==> src/rtl/led_output_port_pkg.sv <==
// Shared definitions for the LED output port: bus address and display FSM encoding.
package led_output_port_pkg;

  // Word address the CPU stores to in order to drive the board LEDs.
  localparam logic [31:0] LED_BASE_ADDR = 32'h8000_0000;

  // Display FSM: IDLE waits for data, SHOW holds a value for the hold time.
  typedef enum logic {
    IDLE = 1'b0,
    SHOW = 1'b1
  } disp_state_t;

  // Width of a down-counter that must hold HOLD_CYCLES-1 (at least one bit).
  function automatic int hold_cnt_w(input int hold);
    return (hold > 1) ? $clog2(hold) : 1;
  endfunction

endpackage

==> src/rtl/sync_fifo.sv <==
// Single-clock FIFO, power-of-two depth. dout shows the oldest entry
// whenever the FIFO is non-empty; push when full and pop when empty are ignored.
module sync_fifo #(
  parameter  int WIDTH = 8,
  parameter  int DEPTH = 4,
  localparam int AW    = $clog2(DEPTH),
  localparam int CW    = AW + 1
) (
  input  logic             clk_25mhz,
  input  logic             reset_n,
  input  logic             push,
  input  logic             pop,
  input  logic [WIDTH-1:0] din,
  output logic [WIDTH-1:0] dout,
  output logic [CW-1:0]    count,
  output logic             full,
  output logic             empty
);

  logic [WIDTH-1:0] mem [DEPTH];
  logic [AW-1:0]    wr_ptr, rd_ptr;
  logic             do_push, do_pop;

  assign full    = (count == CW'(DEPTH));
  assign empty   = (count == '0);
  assign do_push = push && !full;
  assign do_pop  = pop && !empty;
  assign dout    = mem[rd_ptr];

  // Storage array; contents need no reset since count gates visibility.
  always_ff @(posedge clk_25mhz) begin
    if (do_push) mem[wr_ptr] <= din;
  end

  // Pointers wrap naturally modulo DEPTH; count tracks occupancy.
  always_ff @(posedge clk_25mhz or negedge reset_n) begin
    if (!reset_n) begin
      wr_ptr <= '0;
      rd_ptr <= '0;
      count  <= '0;
    end else begin
      if (do_push) wr_ptr <= wr_ptr + 1'b1;
      if (do_pop)  rd_ptr <= rd_ptr + 1'b1;
      case ({do_push, do_pop})
        2'b10:   count <= count + 1'b1;
        2'b01:   count <= count - 1'b1;
        default: count <= count;
      endcase
    end
  end

endmodule

==> src/rtl/led_output_port.sv <==
// Memory-mapped LED port. CPU stores to BASE_ADDR are queued in a FIFO and
// each value is shown on the LEDs for HOLD_CYCLES clocks so fast store
// sequences stay visible. Stores stall while the FIFO is full.
// Optional macro LED_READBACK_EN: loads from BASE_ADDR return
// {fifo_count in [31:24], led in [LED_WIDTH-1:0]}; otherwise rdata is 0.
module led_output_port
  import led_output_port_pkg::*;
#(
  parameter logic [31:0] BASE_ADDR   = LED_BASE_ADDR,
  parameter int          DEPTH       = 4,
  parameter int          HOLD_CYCLES = 25_000_000,
  parameter int          LED_WIDTH   = 8
) (
  input  logic                   clk_25mhz,
  input  logic                   reset_n,
  input  logic [31:0]            addr,
  input  logic [31:0]            wdata,
  input  logic                   write_en,
  input  logic                   read_en,
  output logic [31:0]            rdata,
  output logic                   stall,
  output logic [LED_WIDTH-1:0]   led,
  output logic [$clog2(DEPTH):0] fifo_count
);

  localparam int             HW        = hold_cnt_w(HOLD_CYCLES);
  localparam logic [HW-1:0]  HOLD_LAST = HW'(HOLD_CYCLES - 1);

  logic                 hit, push, pop, full, empty;
  logic [LED_WIDTH-1:0] fifo_dout;
  disp_state_t          state;
  logic [HW-1:0]        hold_cnt;

  assign hit   = (addr == BASE_ADDR);
  assign push  = write_en && hit && !full;
  // full is decoded from the registered count, so a same-cycle pop never
  // releases the stall; the CPU retries and lands on the next cycle.
  assign stall = write_en && hit && full;
  // Empty is registered too, so a value pushed this cycle is never popped
  // in the same cycle.
  assign pop   = !empty && ((state == IDLE) || (hold_cnt == '0));

  sync_fifo #(
    .WIDTH (LED_WIDTH),
    .DEPTH (DEPTH)
  ) u_fifo (
    .clk_25mhz (clk_25mhz),
    .reset_n   (reset_n),
    .push      (push),
    .pop       (pop),
    .din       (wdata[LED_WIDTH-1:0]),
    .dout      (fifo_dout),
    .count     (fifo_count),
    .full      (full),
    .empty     (empty)
  );

  // Display FSM: load a value, hold it HOLD_CYCLES clocks, chain if more queued.
  always_ff @(posedge clk_25mhz or negedge reset_n) begin
    if (!reset_n) begin
      state    <= IDLE;
      hold_cnt <= '0;
      led      <= '0;
    end else begin
      case (state)
        IDLE: begin
          if (!empty) begin
            led      <= fifo_dout;
            hold_cnt <= HOLD_LAST;
            state    <= SHOW;
          end
        end
        SHOW: begin
          if (hold_cnt != '0) begin
            hold_cnt <= hold_cnt - 1'b1;
          end else if (!empty) begin
            led      <= fifo_dout;
            hold_cnt <= HOLD_LAST;
          end else begin
            state <= IDLE;
          end
        end
        default: state <= IDLE;
      endcase
    end
  end

`ifdef LED_READBACK_EN
  // Readback is combinational from registers so software can poll occupancy.
  always_comb begin
    rdata = '0;
    if (read_en && hit) begin
      rdata[31:24]          = 8'(fifo_count);
      rdata[LED_WIDTH-1:0]  = led;
    end
  end
`else
  assign rdata = '0;
`endif

  // Upper store bits and (without readback) read_en are intentionally ignored.
  logic unused_ok;
  assign unused_ok = ^{wdata, read_en};

endmodule

==> config.mk <==
export PLATFORM = ihp-sg13g2
export DESIGN_NAME = led_output_port
export DESIGN_NICKNAME = d
export VERILOG_FILES = /design/src/rtl/led_output_port_pkg.sv /design/src/rtl/sync_fifo.sv /design/src/rtl/led_output_port.sv
export SDC_FILE = /design/constraint.sdc
export NUM_CORES = 1
export LEC_CHECK = 0
export ABC_AREA = 1
export BUFFER_PORTS_ARGS = -buffer_cell sg13g2_buf_2
export CAP_MARGIN = 20
export CORE_ASPECT_RATIO = 1.1
export CORE_MARGIN = 20
export CORE_UTILIZATION = 45
export DETAILED_ROUTE_END_ITERATION = 7
export PLACE_DENSITY = 0.67
export SLEW_MARGIN = 20
export SYNTH_ARGS = -nofsm -noshare
export SYNTH_HDL_FRONTEND = slang
export SYNTH_SLANG_ARGS = --single-unit
==> constraint.sdc <==
create_clock -name clk_25mhz -period 2.3 [get_ports clk_25mhz]
set_clock_uncertainty 0.2 [all_clocks]
set_input_delay 0.345 -clock clk_25mhz [delete_from_list [all_inputs] [get_ports clk_25mhz]]
set_output_delay 0.345 -clock clk_25mhz [all_outputs]
set_load 0.005 [all_outputs]
=== Word level (Yosys, flattened, before mapping) ===
Memory sizes are Yosys's and may differ from the RTL's.
Cells that the tools add are included.

* Register bits after elaboration: 41
* Latch bits: 0
* Memory bits (writable): 32
* Bits in read-only memories: 0
* Bits of input ports: 68
* Output and inout port bits: 44
* Logic and storage cells: 43
* Memories: 1

* $add $sub $neg: 5
* $mul: 0
* Div/mod/pow operators: 0
* Order comparisons: 0
* Equality and inequality tests: 5
* Shifts and indexed selects: 0
* Multiplexer cells: 12
* Bitwise logic cells: 1
* Reductions and logical operators: 13

{| class="wikitable"
|+ Memory list
! name !! words !! bits a word !! rd ports !! clocked after memory_dff !! wr ports !! line !! source
|-
| u_fifo.mem || 4 || 8 || 1 || 0 || 1 || sync_fifo.sv:20 || <nowiki>logic [WIDTH-1:0] mem [DEPTH];</nowiki>
|}

{| class="wikitable"
|+ Operators with widths
! operator !! number
|-
| $mux W25 || 2
|-
| $pmux W25 S2 || 1
|-
| $eq A32 B32 Y1 const B || 1
|-
| $logic_not A25 Y1 || 1
|-
| $reduce_bool A25 Y1 || 1
|-
| $sub A25 B1 Y25 const B || 1
|-
| $mux W8 || 2
|-
| $pmux W8 S2 || 1
|-
| $logic_and A1 B1 Y1 || 6
|-
| $pmux W3 S2 || 1
|-
| $add A2 B1 Y2 const B || 2
|-
| $mux W1 || 4
|-
| $add A3 B1 Y3 const B || 1
|-
| $eq A3 B3 Y1 const B || 1
|-
| $logic_not A3 Y1 || 1
|-
| $sub A3 B1 Y3 const B || 1
|-
| $eq A2 B1 Y1 const B || 1
|-
| $eq A2 B2 Y1 const B || 1
|-
| $logic_not A1 Y1 || 2
|-
| $ne A2 B2 Y1 const B || 1
|-
| $pmux W1 S2 || 1
|-
| $reduce_bool A2 Y1 || 1
|-
| $logic_or A1 B1 Y1 || 1
|-
| $not A1 Y1 || 1
|}

=== Depth between registers and ports, before layout ===
Gate-level depths: netlist (run 1).

* Depth after elaboration: 6
* Depth in mapped cells: 12
* Mapped depth without buffers: 12

=== Cells and area by module ===
From an unflattened synthesis (run 1), not the netlist that was laid out.

* Cells, all modules: 507
* Area total of the unflattened synthesis: 7,328.1 um^2

{| class="wikitable"
|+ By module, submodules not included
! module !! times used !! cells an instance !! area each (um^2) !! seq. area each (um^2)
|-
| led_output_port || 1 || 304 || 4,002.6 || 1,665.6
|-
| sync_fifo || 1 || 203 || 3,325.5 || 1,910.6
|}

=== Least setup slack after synthesis (run 1) ===
No wires, ideal clock.

* Path type: reg2reg
* Start point: register hold_cnt[0]
* End point: register u_fifo.count[0]
* Arrival: 1.499 ns
* Path slack: 0.477 ns
* Cell stages (with the launch flop): 12
* Path buffers: 0
* Clock period less this slack: 1.823 ns
* Cell sequence: dfrbpq_1 nor2_2 nand4_1 nor3_2 nand3_1 nor3_2 nand3_1 nand2_2 nand2_2 nand2_2 nand2_1 xor2_1

* Cells in the longest elaborated chain, start to end: 6
* Elaborated cells on any way between the ends: 8
* Those cells by class: eq/ne (2); mux (1); reduce/logical (5)

{| class="wikitable"
|+ RTL lines
! what !! line !! source
|-
| start, declared || led_output_port.sv:32 || <nowiki>logic [HW-1:0] hold_cnt;</nowiki>
|-
| start signal, assigned || led_output_port.sv:75 || <nowiki>hold_cnt <= hold_cnt - 1'b1;</nowiki>
|-
| $logic_not A25 Y1 * || led_output_port.sv:41 || <nowiki>assign pop = !empty && ((state == IDLE) || (hold_cnt == '0));</nowiki>
|-
| $logic_or A1 B1 Y1 * || led_output_port.sv:41 ||
|-
| $logic_and A1 B1 Y1 * || led_output_port.sv:41 ||
|-
| $logic_and A1 B1 Y1 * || sync_fifo.sv:27 || <nowiki>assign do_pop = pop && !empty;</nowiki>
|-
| $eq A2 B1 Y1 or $eq A2 B2 Y1 (tied branches) || sync_fifo.sv:44 || <nowiki>case ({do_push, do_pop})</nowiki>
|-
| $pmux W3 S2 or $reduce_bool A2 Y1 (tied branches) || - ||
|-
| end signal, assigned || sync_fifo.sv:45 || <nowiki>2'b10: count <= count + 1'b1;</nowiki>
|-
| end signal, assigned || sync_fifo.sv:46 || <nowiki>2'b01: count <= count - 1'b1;</nowiki>
|-
| end signal, assigned || sync_fifo.sv:47 || <nowiki>default: count <= count;</nowiki>
|-
| end, declared || sync_fifo.sv:15 || <nowiki>output logic [CW-1:0] count,</nowiki>
|}

Every way passes the cells marked *; elsewhere a longest branch is shown, timed or not.
A chain may end at the register's enable or synchronous reset.

=== Worst setup path after layout (run 1) ===
* Start point: register hold_cnt[0]
* End point: register hold_cnt[7]

* Cells in the longest elaborated chain, start to end: 3
* Elaborated cells on any way between the ends: 4
* Those cells by class: add/sub (1); mux (2); reduce/logical (1)

{| class="wikitable"
|+ RTL lines
! what !! line !! source
|-
| $sub A25 B1 Y25 or $reduce_bool A25 Y1 (tied branches) || led_output_port.sv:75, led_output_port.sv:74 ||
|-
| $mux W25 * || led_output_port.sv:74 || <nowiki>if (hold_cnt != '0) begin</nowiki>
|-
| $pmux W25 S2 * || led_output_port.sv:65 || <nowiki>case (state)</nowiki>
|}

Marks and branches as above.

==> results.py, run 1 <==
metrics = {
    "status": {
        "outcome": "finished, violations left",
        "violations": "max-fanout violations",
    },
    "timing": {
        "rsz0062_at_grt": "no",
        "slew_headroom": 0.865,
        "tightestPinTransition_ns": 0.340,
        "worst_slack_ns": 0.272,
        "fin_hold_ws_ns": 0.0455,
        "setup_viol": 0,
        "fmax_mhz": 493,
        "slew_viol_final": 0,
        "period_share": 0.882,
        "final.setup.tns_ns": 0,
        "fin_crit_ns": 2.03,
        "drv_fanout": 1,
        "hold_viol_final": 0,
    },
    "worst_setup_path": {
        "max_stage_delay_ns": 0.21,
        "cpMaxStageDelayCell": "nand3_1",
        "worst-path-buf-inv": 3,
        "cp.arrival_ns": 2.04,
        "path_cells": "nor2_2 > nand4_1 > nor3_2 > nand3_1 > nor3_2 > nand3_1 > nand2_2 > buf_2 > inv_2 > buf_1 > o21ai_1 > o21ai_1",
        "crit_required_ns": 2.31,
        "cp-end-kind": "flip-flop",
        "reg2reg_from": "hold_cnt[0]$_DFF_PN0_",
        "rr_worst_depth": 12,
        "path_depth": 12,
        "cp_max_fo": 8,
        "criticalPathCategory": "flip-flop to flip-flop",
        "crit_family": "simple AND/OR/NAND/NOR gates",
        "reg2reg_to": "hold_cnt[7]$_DFF_PN0_",
        "endpoint": "hold_cnt[7]$_DFF_PN0_",
        "worstSetupStartpoint": "hold_cnt[0]$_DFF_PN0_",
        "startpoint_type": "flip-flop",
        "reg2reg_setup_slack_ns": 0.27,
    },
    "clock_tree": {
        "ctsResizeCount": 0,
        "hold_buffers": 0,
        "worst_setup_hold_path_clk_slew_ns": 0.03,
        "cts-root-buf": "buf_4",
        "cts_buffers": 17,
        "cts_num_sinks": 73,
        "htreeDepth": 4,
        "cts_setup_buffers": 0,
        "clockBufferDepth": 2,
        "cts_tree": "done",
        "clk_latency_ns": 0.33,
    },
    "layout": {
        "drive_gt1_frac": 0.138,
        "n_fill_cell": 898,
        "fin_cells": 629,
        "syn_to_final_growth_pct": 17.5,
        "sequential_cell_area_mm2": 0.00358,
        "num_antenna_cells": 0,
        "final_nets": 692,
        "multiInputGateArea_mm2": 0.00273,
    },
    "yosys": {
        "yosysUniqueCellTypes": 30,
        "synthFlopType": "dfrbpq_1",
        "ys_ff_latch": 73,
        "synthCells": 506,
        "yosys_warnings": 1,
        "syn-mean-instance-area_um2": 14.1,
        "netlist_area_mm2": 0.00711,
        "ys_seq_area_frac": 0.503,
    },
    "placement": {
        "portBuffers": 54,
        "place_hpwl_mm": 10.1,
        "place_inst": 605,
        "preCtsSetupSlack_ns": 0.263,
        "gp_congestion": 0.474,
    },
    "die": {
        "dieArea_mm2": 0.0275,
        "ios": 112,
        "start_util": 0.463,
        "taps": 0,
        "rows": 34,
        "die_h_um": 172,
        "die_x_um": 160,
        "core_mm2": 0.0154,
    },
    "min_path": {
        "hold_path.class": "input port to flip-flop",
    },
    "route": {
        "final_antenna_net_count": 0,
        "routed_wl_mm": 12.8,
        "route.metal3.wl_mm": 4.62,
        "num_vias": 3412,
        "viasPerCell": 5.42,
        "wl_metal4_um": 251,
        "wl_per_cell_um": 20.3,
        "drt-pass1-iter-count": 4,
        "drc_errors": 0,
        "drt-initial-drc-count": 155,
        "wl_metal2_mm": 7.93,
    },
    "global_route": {
        "grt_pass1_vias": 3382,
        "antenna_found_initial": 0,
        "grt_max_degree": 17,
        "grt_pass1_wl_mm": 20.3,
        "overflow": 0,
        "grt_use_total": 0.0648,
    },
    "job": {
        "cap_violations": 0,
    },
    "power_and_ir_drop": {
        "power_uw": 2660,
        "cellPowerDensity_mw_per_mm2": 318,
        "p_leak_uw": 0.473,
        "ir_drop_v": 0.00471,
    },
}
[cell families (layout without fill, tap and decap cells)]
family / Yosys count / after routing / synth area share
AO/OA/AOI/OAI: 129 / 129 / 0.166
XOR/XNOR: 10 / 10 / 0.0204
buffers and inverters: 125 / 186 / 0.111
flip-flops: 73 / 73 / 0.503
other: 2 / 64 / 0.00204
AND/OR/NAND/NOR: 167 / 167 / 0.198
[state kept, by name (all words and copies together) (netlist names)]
register,cells
hold_cnt,25
state,1
u_fifo.count,3
u_fifo.wr_ptr,2
u_fifo.rd_ptr,2
led,8
u_fifo.mem,32
[stage by stage]
step	area, µm²	utilization
after floorplan	7560	-
after global placement	7930	0.516
after detailed placement	7930	0.516
after CTS	8360	0.544
after global routing	8360	0.544
final	8360	0.544
[where the power goes]
group / switching [µW] / total, µW / internal (µW)
Combinational: 43.4 / 68.3 / 24.9
Clock: 343 / 876 / 533
Sequential: 0.0000568 / 1720 / 1720
Total: 386 / 2660 / 2270
[how the worst min path moves through the flow]
stage,startpoint,end,slack [ns],cells after the start
after floorplan,u_fifo.mem[0][0]$_DFFE_PP_,u_fifo.mem[0][0]$_DFFE_PP_,0.07,2
after CTS,wdata[3],u_fifo.mem[2][3]$_DFFE_PP_,0.03,3
after global placement,u_fifo.mem[1][3]$_DFFE_PP_,u_fifo.mem[1][3]$_DFFE_PP_,0.08,2
final,wdata[3],u_fifo.mem[2][3]$_DFFE_PP_,0.05,3
after global routing,reset_n,hold_cnt[23]$_DFF_PN0_,0.03,1
after detailed placement,u_fifo.mem[3][1]$_DFFE_PP_,u_fifo.mem[3][1]$_DFFE_PP_,0.08,2
[Yosys cell counts, types with 3 or more instances]
cell type	instances	area, µm²
nand2_1	74	537
buf_1	46	334
dfrbpq_1	73	3580
o21ai_1	97	880
nor4_1	8	87.1
nand4_1	11	120
xnor2_1	8	116
nand2b_1	9	81.6
a21oi_1	28	254
nor3_1	6	54.4
nand2_2	4	43.5
nand3b_1	3	38.1
nor2_1	28	203
inv_1	74	403
nand3_1	13	118
[worst min-delay path: stages]
cell and delay, ns:
buf_2 0.06, inv_1 0.07, o21ai_1 0.07
[per-layer routing]
metal / track usage / part of all wire / up-vias
Metal3: 0.0861 / 0.36 / 62
Metal1: - / - / 1849
Metal2: 0.187 / 0.62 / 1501
Metal5: 0 / 0 / -
Metal4: 0 / 0.020 / 0
[layout make-up]
| type | instances | share of cell area |
|---|---|---|
| flip-flops and latches | 73 | 0.428 |
| multi-input cells | 306 | 0.327 |
| repair buffers | 86 | 0.0885 |
| tie cells | 64 | 0.0555 |
| inverters | 76 | 0.0499 |
| clock buffers | 17 | 0.0469 |
| clock inverters | 7 | 0.00456 |
[layout by cell type, fill, tap and decap left out, drive strengths merged]
master	synthesis	final
nor4	8	8
or2	2	2
nand4	11	11
xnor2	8	8
nor2b	2	2
buf	49	103
and4	1	1
nand3	13	13
a21o	2	2
nor2	29	29
dfrbpq	73	73
inv	76	83
xor2	2	2
tiehi	1	32
a22oi	2	2
nand2b	9	9
and2	2	2
nand3b	3	3
a21oi	28	28
nand2	78	78
nor3	8	8
tielo	1	32
o21ai	97	97
or3	1	1
No activity file was read; power rests on OpenSTA's default activity.
==> run 2: changes to the inputs <==
CORE_MARGIN = not set   (was 20)
==> run 2 against run 1 <==
The flow still finishes with violations (max-fanout violations). Highest routed layer unchanged. Cell area rose by 0.41%. Via count rose by 0.38%. Sequential power barely moved. Critical path depth fell by 1. Register-to-register slack improved by 0.04 ns.
==> results.py, run 2 (synthesis results as in run 1) <==
metrics = {
    "clock_tree": {
        "cts_tree": "done",
        "htreeDepth": 4,
        "cts_buffers": 17,
        "cts_setup_buffers": 0,
        "clockBufferDepth": 2,
        "ctsResizeCount": 0,
        "cts_num_sinks": 73,
        "clk_latency_ns": 0.33,
        "worst_setup_hold_path_clk_slew_ns": 0.03,
        "cts-root-buf": "buf_4",
        "hold_buffers": 0,
    },
    "power_and_ir_drop": {
        "cellPowerDensity_mw_per_mm2": 315,
        "ir_drop_v": 0.00417,
        "p_leak_uw": 0.466,
        "power_uw": 2650,
    },
    "layout": {
        "regMostFlops": "u_fifo.mem",
        "syn_to_final_growth_pct": 18.0,
        "drive_gt1_frac": 0.142,
        "final_nets": 696,
        "reg.largest.list": "u_fifo.mem x32, hold_cnt x25, led x8",
        "largest_reg_flops": 32,
        "final_cell_mix": "o21ai_1, inv_1, nand2_1",
        "num_antenna_cells": 0,
        "n_fill_cell": 908,
        "layout_commonest_cell": "o21ai_1",
    },
    "route": {
        "routed_wl_mm": 12.8,
        "wl_metal4_um": 215,
        "wl_per_cell_um": 20.3,
        "final_antenna_net_count": 0,
        "viasPerCell": 5.41,
        "drc_errors": 0,
        "drt-pass1-iter-count": 4,
        "num_vias": 3425,
        "route.metal3.wl_mm": 4.81,
        "wl_metal2_mm": 7.82,
        "drt-initial-drc-count": 148,
    },
    "worst_setup_path": {
        "reg2reg_setup_slack_ns": 0.31,
        "crit_family": "simple AND/OR/NAND/NOR gates",
        "reg2reg_from": "hold_cnt[0]$_DFF_PN0_",
        "cp_max_fo": 4,
        "worst-path-buf-inv": 1,
        "max_stage_delay_ns": 0.20,
        "cpMaxStageDelayCell": "dfrbpq_1",
        "critical-path-top-cell-by-count": "nor2_1",
        "criticalPathCategory": "flip-flop to flip-flop",
        "crit_required_ns": 2.32,
        "cp.arrival_ns": 2.00,
        "cp-end-kind": "flip-flop",
        "startpoint_type": "flip-flop",
        "path_cells": "nor2_2 > nand4_1 > buf_1 > nor2_1 > nand2_1 > nor2_1 > nand3_1 > nand2b_1 > nor2b_1 > o21ai_1 > a21o_1",
        "reg2reg_to": "hold_cnt[21]$_DFF_PN0_",
        "rr_worst_depth": 11,
    },
    "die": {
        "ios": 112,
        "start_util": 0.463,
        "die_x_um": 155,
        "taps": 0,
        "core_mm2": 0.0154,
        "rows": 34,
        "dieArea_mm2": 0.0258,
        "die_h_um": 167,
    },
    "min_path": {
        "hold_end": "u_fifo.mem[2][1]$_DFFE_PP_",
        "whs_path_depth": 3,
        "hp-start": "wdata[1]",
        "hold_path.class": "input port to flip-flop",
    },
    "global_route": {
        "grt_use_total": 0.0692,
        "grt_max_degree": 17,
        "grt_pass1_vias": 3465,
        "antenna_found_initial": 0,
        "overflow": 0,
        "grt_pass1_wl_mm": 20.8,
    },
    "placement": {
        "place_hpwl_mm": 10.2,
        "portBuffers": 54,
        "gp_congestion": 0.462,
    },
    "job": {
        "cap_violations": 0,
    },
    "timing": {
        "drv_fanout": 1,
        "slew_headroom": 0.878,
        "setup_viol": 0,
        "slew_viol_final": 0,
        "fin_crit_ns": 1.99,
        "final.setup.tns_ns": 0,
        "rsz0062_at_grt": "no",
        "tightestPinTransition_ns": 0.307,
        "period_share": 0.864,
        "fmax_mhz": 503,
        "hold_viol_final": 0,
    },
    "status": {
        "violations": "max-fanout violations",
        "outcome": "finished, violations left",
    },
}
run 2: cell count changes in the layout (fill, tap and decap cells not counted), sizes merged:
| cell | before | now |
|---|---|---|
| buf | 103 | 107 |
run 2: final cells by class:
type | instances | area, µm² | area share
inverter | 76 | 417 | 0.0497
clock inverter | 7 | 38.1 | 0.00454
tie | 64 | 464 | 0.0553
timing repair buffer | 90 | 775 | 0.0923
clock buffer | 17 | 392 | 0.0467
sequential | 73 | 3580 | 0.426
multi-input combinational | 306 | 2730 | 0.326
run 2: metal layers:
layer,part of all wire,global-route usage,up-vias
Metal3,0.37,0.101,48
Metal1,-,-,1858
Metal2,0.61,0.184,1519
Metal4,0.017,0,0
Metal5,0,0,-
run 2: worst reg2reg max path: stages, from the launching register on:
cell and delay (ns):
dfrbpq_1 0.20, nor2_2 0.12, nand4_1 0.18, buf_1 0.14, nor2_1 0.13, nand2_1 0.09, nor2_1 0.13, nand3_1 0.19
nand2b_1 0.18, nor2b_1 0.12, o21ai_1 0.08, a21o_1 0.11
run 2: worst max-delay path by stage:
stage	start	end	slack, ns	cells past startpoint
floorplan	hold_cnt[0]$_DFF_PN0_	u_fifo.count[0]$_DFFE_PN0P_	0.48	11
global placement	addr[0]	u_fifo.mem[3][5]$_DFFE_PP_	0.31	10
detailed placement	addr[11]	u_fifo.mem[2][5]$_DFFE_PP_	0.26	9
CTS	hold_cnt[0]$_DFF_PN0_	hold_cnt[23]$_DFF_PN0_	0.35	12
global route	hold_cnt[0]$_DFF_PN0_	hold_cnt[21]$_DFF_PN0_	0.16	11
finish	hold_cnt[0]$_DFF_PN0_	hold_cnt[21]$_DFF_PN0_	0.31	11
run 2: report_power, final:
group	internal, µW	total [µW]	switching (µW)
clock	532	865	332
combinational	24.9	68.5	43.5
sequential	1720	1720	0.0000573
run 2: through the flow:
stage	util	cells	hold WS [ns]	setup slack, ns	area, µm²
after global routing	0.547	633	0.0277	0.164	8400
after detailed placement	0.519	609	0.0802	0.257	7970
after floorplan	-	568	0.0679	0.477	7560
after CTS	0.547	633	0.0400	0.346	8400
after global placement	0.519	609	0.0776	0.310	7970
final	0.547	633	0.0498	0.314	8400
==> run 3: changes to the inputs <==
CORE_MARGIN = 20   (was not set)
TNS_END_PERCENT = 20   (was not set)
clock period = 1.86 ns   (was 2.3 ns; I/O delays follow)
==> run 3 against run 2 <==
Cell area is 3.4% higher. Flip-flop and latch count unchanged. Fmax increased by 13%. Sequential power rose by 23%. Register-to-register slack lost 0.20 ns. Critical path type unchanged. Die area increased by 6.3%. Critical path depth rose by 1. Clock power grew 25%. Combinational power rose by 41%. The run still ends with max-fanout violations unresolved.
==> results.py, run 3 (synthesis results as in run 1) <==
metrics = {
    "die": {
        "start_util": 0.463,
        "die_h_um": 172,
        "dieArea_mm2": 0.0275,
        "ios": 112,
        "rows": 34,
        "die_x_um": 160,
        "core_mm2": 0.0154,
        "taps": 0,
    },
    "worst_setup_path": {
        "cpMaxStageDelayCell": "dfrbpq_1",
        "rr_worst_depth": 12,
        "criticalPathCategory": "flip-flop to flip-flop",
        "reg2reg_from": "hold_cnt[6]$_DFF_PN0_",
        "cp-end-kind": "flip-flop",
        "critical-path-top-cell-by-count": "nand3_1",
        "cp_max_fo": 7,
        "reg2reg_setup_slack_ns": 0.11,
        "reg2reg_to": "u_fifo.count[2]$_DFFE_PN0P_",
        "startpoint_type": "flip-flop",
        "crit_required_ns": 1.87,
        "path_cells": "nor2_1 > nand3_1 > nor3_2 > nand3_1 > nor3_2 > nand3_1 > nand2_2 > nand3_1 > buf_4 > nand2_1 > nand2_1 > a21oi_1",
        "cp.arrival_ns": 1.76,
        "crit_family": "simple AND/OR/NAND/NOR gates",
        "worst-path-buf-inv": 1,
        "max_stage_delay_ns": 0.20,
    },
    "layout": {
        "final_cell_mix": "o21ai_1, inv_1, nand2_1",
        "fin_area_mm2": 0.00869,
        "largest_reg_flops": 32,
        "layout_commonest_cell": "o21ai_1",
        "n_fill_cell": 877,
        "drive_gt1_frac": 0.145,
        "num_antenna_cells": 0,
        "final_nets": 718,
        "fin_cells": 655,
        "regMostFlops": "u_fifo.mem",
        "syn_to_final_growth_pct": 22.1,
        "reg.largest.list": "u_fifo.mem x32, hold_cnt x25, led x8",
    },
    "power_and_ir_drop": {
        "ir_drop_v": 0.00486,
        "p_sw_uw": 476,
        "p_comb_frac": 0.029,
        "swShare": 0.144,
        "p_leak_uw": 0.457,
        "internal-power_uw": 2820,
        "p_clk_frac": 0.328,
        "p_seq_frac": 0.643,
        "cellPowerDensity_mw_per_mm2": 380,
        "power_uw": 3300,
    },
    "job": {
        "cap_violations": 0,
    },
    "min_path": {
        "hp-start": "led[5]$_DFFE_PN0P_",
        "whs_path_depth": 2,
        "hold_path.class": "flip-flop to flip-flop",
        "hold_end": "led[5]$_DFFE_PN0P_",
    },
    "route": {
        "wl_metal4_um": 354,
        "drc_errors": 0,
        "num_vias": 3437,
        "routed_wl_mm": 13.0,
        "final_antenna_net_count": 0,
        "drt-pass1-iter-count": 4,
        "viasPerCell": 5.25,
        "drt-initial-drc-count": 156,
        "wl_per_cell_um": 19.9,
        "wl_metal2_mm": 8.30,
        "route.metal3.wl_mm": 4.37,
    },
    "global_route": {
        "grt_max_degree": 17,
        "antenna_found_initial": 0,
        "grt_pass1_vias": 3465,
        "grt_use_total": 0.0664,
        "grt_pass1_wl_mm": 20.8,
        "overflow": 0,
    },
    "timing": {
        "fin_hold_ws_ns": 0.0879,
        "setup_viol": 0,
        "slew_headroom": 0.907,
        "final.setup.tns_ns": 0,
        "slew_viol_final": 0,
        "fmax_mhz": 571,
        "period_share": 0.941,
        "hold_viol_final": 0,
        "drv_fanout": 1,
        "tightestPinTransition_ns": 0.233,
        "fin_crit_ns": 1.75,
    },
    "clock_tree": {
        "clockBufferDepth": 2,
        "cts_buffers": 17,
        "htreeDepth": 4,
        "worst_setup_hold_path_clk_slew_ns": 0.03,
        "clk_latency_ns": 0.34,
        "cts_num_sinks": 73,
        "cts-root-buf": "buf_4",
        "cts_tree": "done",
    },
    "status": {
        "outcome": "finished, violations left",
        "violations": "max-fanout violations",
    },
    "placement": {
        "place_hpwl_mm": 10.4,
        "place_inst": 618,
        "gp_congestion": 0.473,
        "post_dp_cell_area_mm2": 0.00805,
        "portBuffers": 54,
    },
}
==> run 3: power groups by stage <==
stage | clock [µW] | sequential (µW) | combinational, µW
4_1_cts | 1110 | 2120 | 92.4
2_1_floorplan | 0 | 2140 | 44.1
3_5_place_dp | 0 | 2140 | 80.9
6_report | 1080 | 2120 | 96.6
5_1_grt | 1170 | 2120 | 110
3_3_place_gp | 0 | 2140 | 78.2
==> run 3: per-stage QoR <==
step / util / worst slack (ns)
2_1_floorplan: - / 0.0367
3_3_place_gp: 0.524 / 0.0716
3_5_place_dp: 0.524 / 0.0446
4_1_cts: 0.562 / 0.0661
5_1_grt: 0.565 / -0.0105
6_report: 0.565 / 0.110
==> run 3: per-layer routing <==
metal,share of wire,track usage
Metal4,0.027,0.00187
Metal5,0,0
Metal2,0.64,0.198
Metal3,0.34,0.0826
==> run 3: worst max-delay path by stage <==
stage,endpoint,slack (ns),start,depth (start not counted)
CTS,led[6]$_DFFE_PN0P_,0.07,hold_cnt[6]$_DFF_PN0_,10
global route,u_fifo.count[2]$_DFFE_PN0P_,-0.01,hold_cnt[6]$_DFF_PN0_,12
global placement,u_fifo.mem[1][6]$_DFFE_PP_,0.07,addr[3],9
finish,u_fifo.count[2]$_DFFE_PN0P_,0.11,hold_cnt[6]$_DFF_PN0_,12
floorplan,u_fifo.count[0]$_DFFE_PN0P_,0.04,hold_cnt[0]$_DFF_PN0_,11
detailed placement,u_fifo.mem[1][6]$_DFFE_PP_,0.04,addr[3],9
==> run 3: layout make-up <==
class                      instances  area (µm²)  share of cell area
clock buffer                      17         392              0.0451
clock inverter                     7        38.1             0.00439
inverter                          76         417              0.0480
multi-input combinational        306        2740               0.315
sequential                        73        3580               0.412
tie                               64         464              0.0535
timing repair buffer             112        1060               0.122
==> run 3: worst min-delay path: cells and delay by family, from the launching register on <==
family	cells	cell delay (ns)
DFF	1	0.18
and+or+nand+nor	1	0.04
AOI/OAI and AO/OA	1	0.04
==> run 3: timing repair <==
item                       4_1_cts  5_1_grt
setup endpoints to repair        0       20
hold endpoints to repair        36        0
setup buffers                    0        4
hold buffers                     9        0
gates resized for setup          0        7
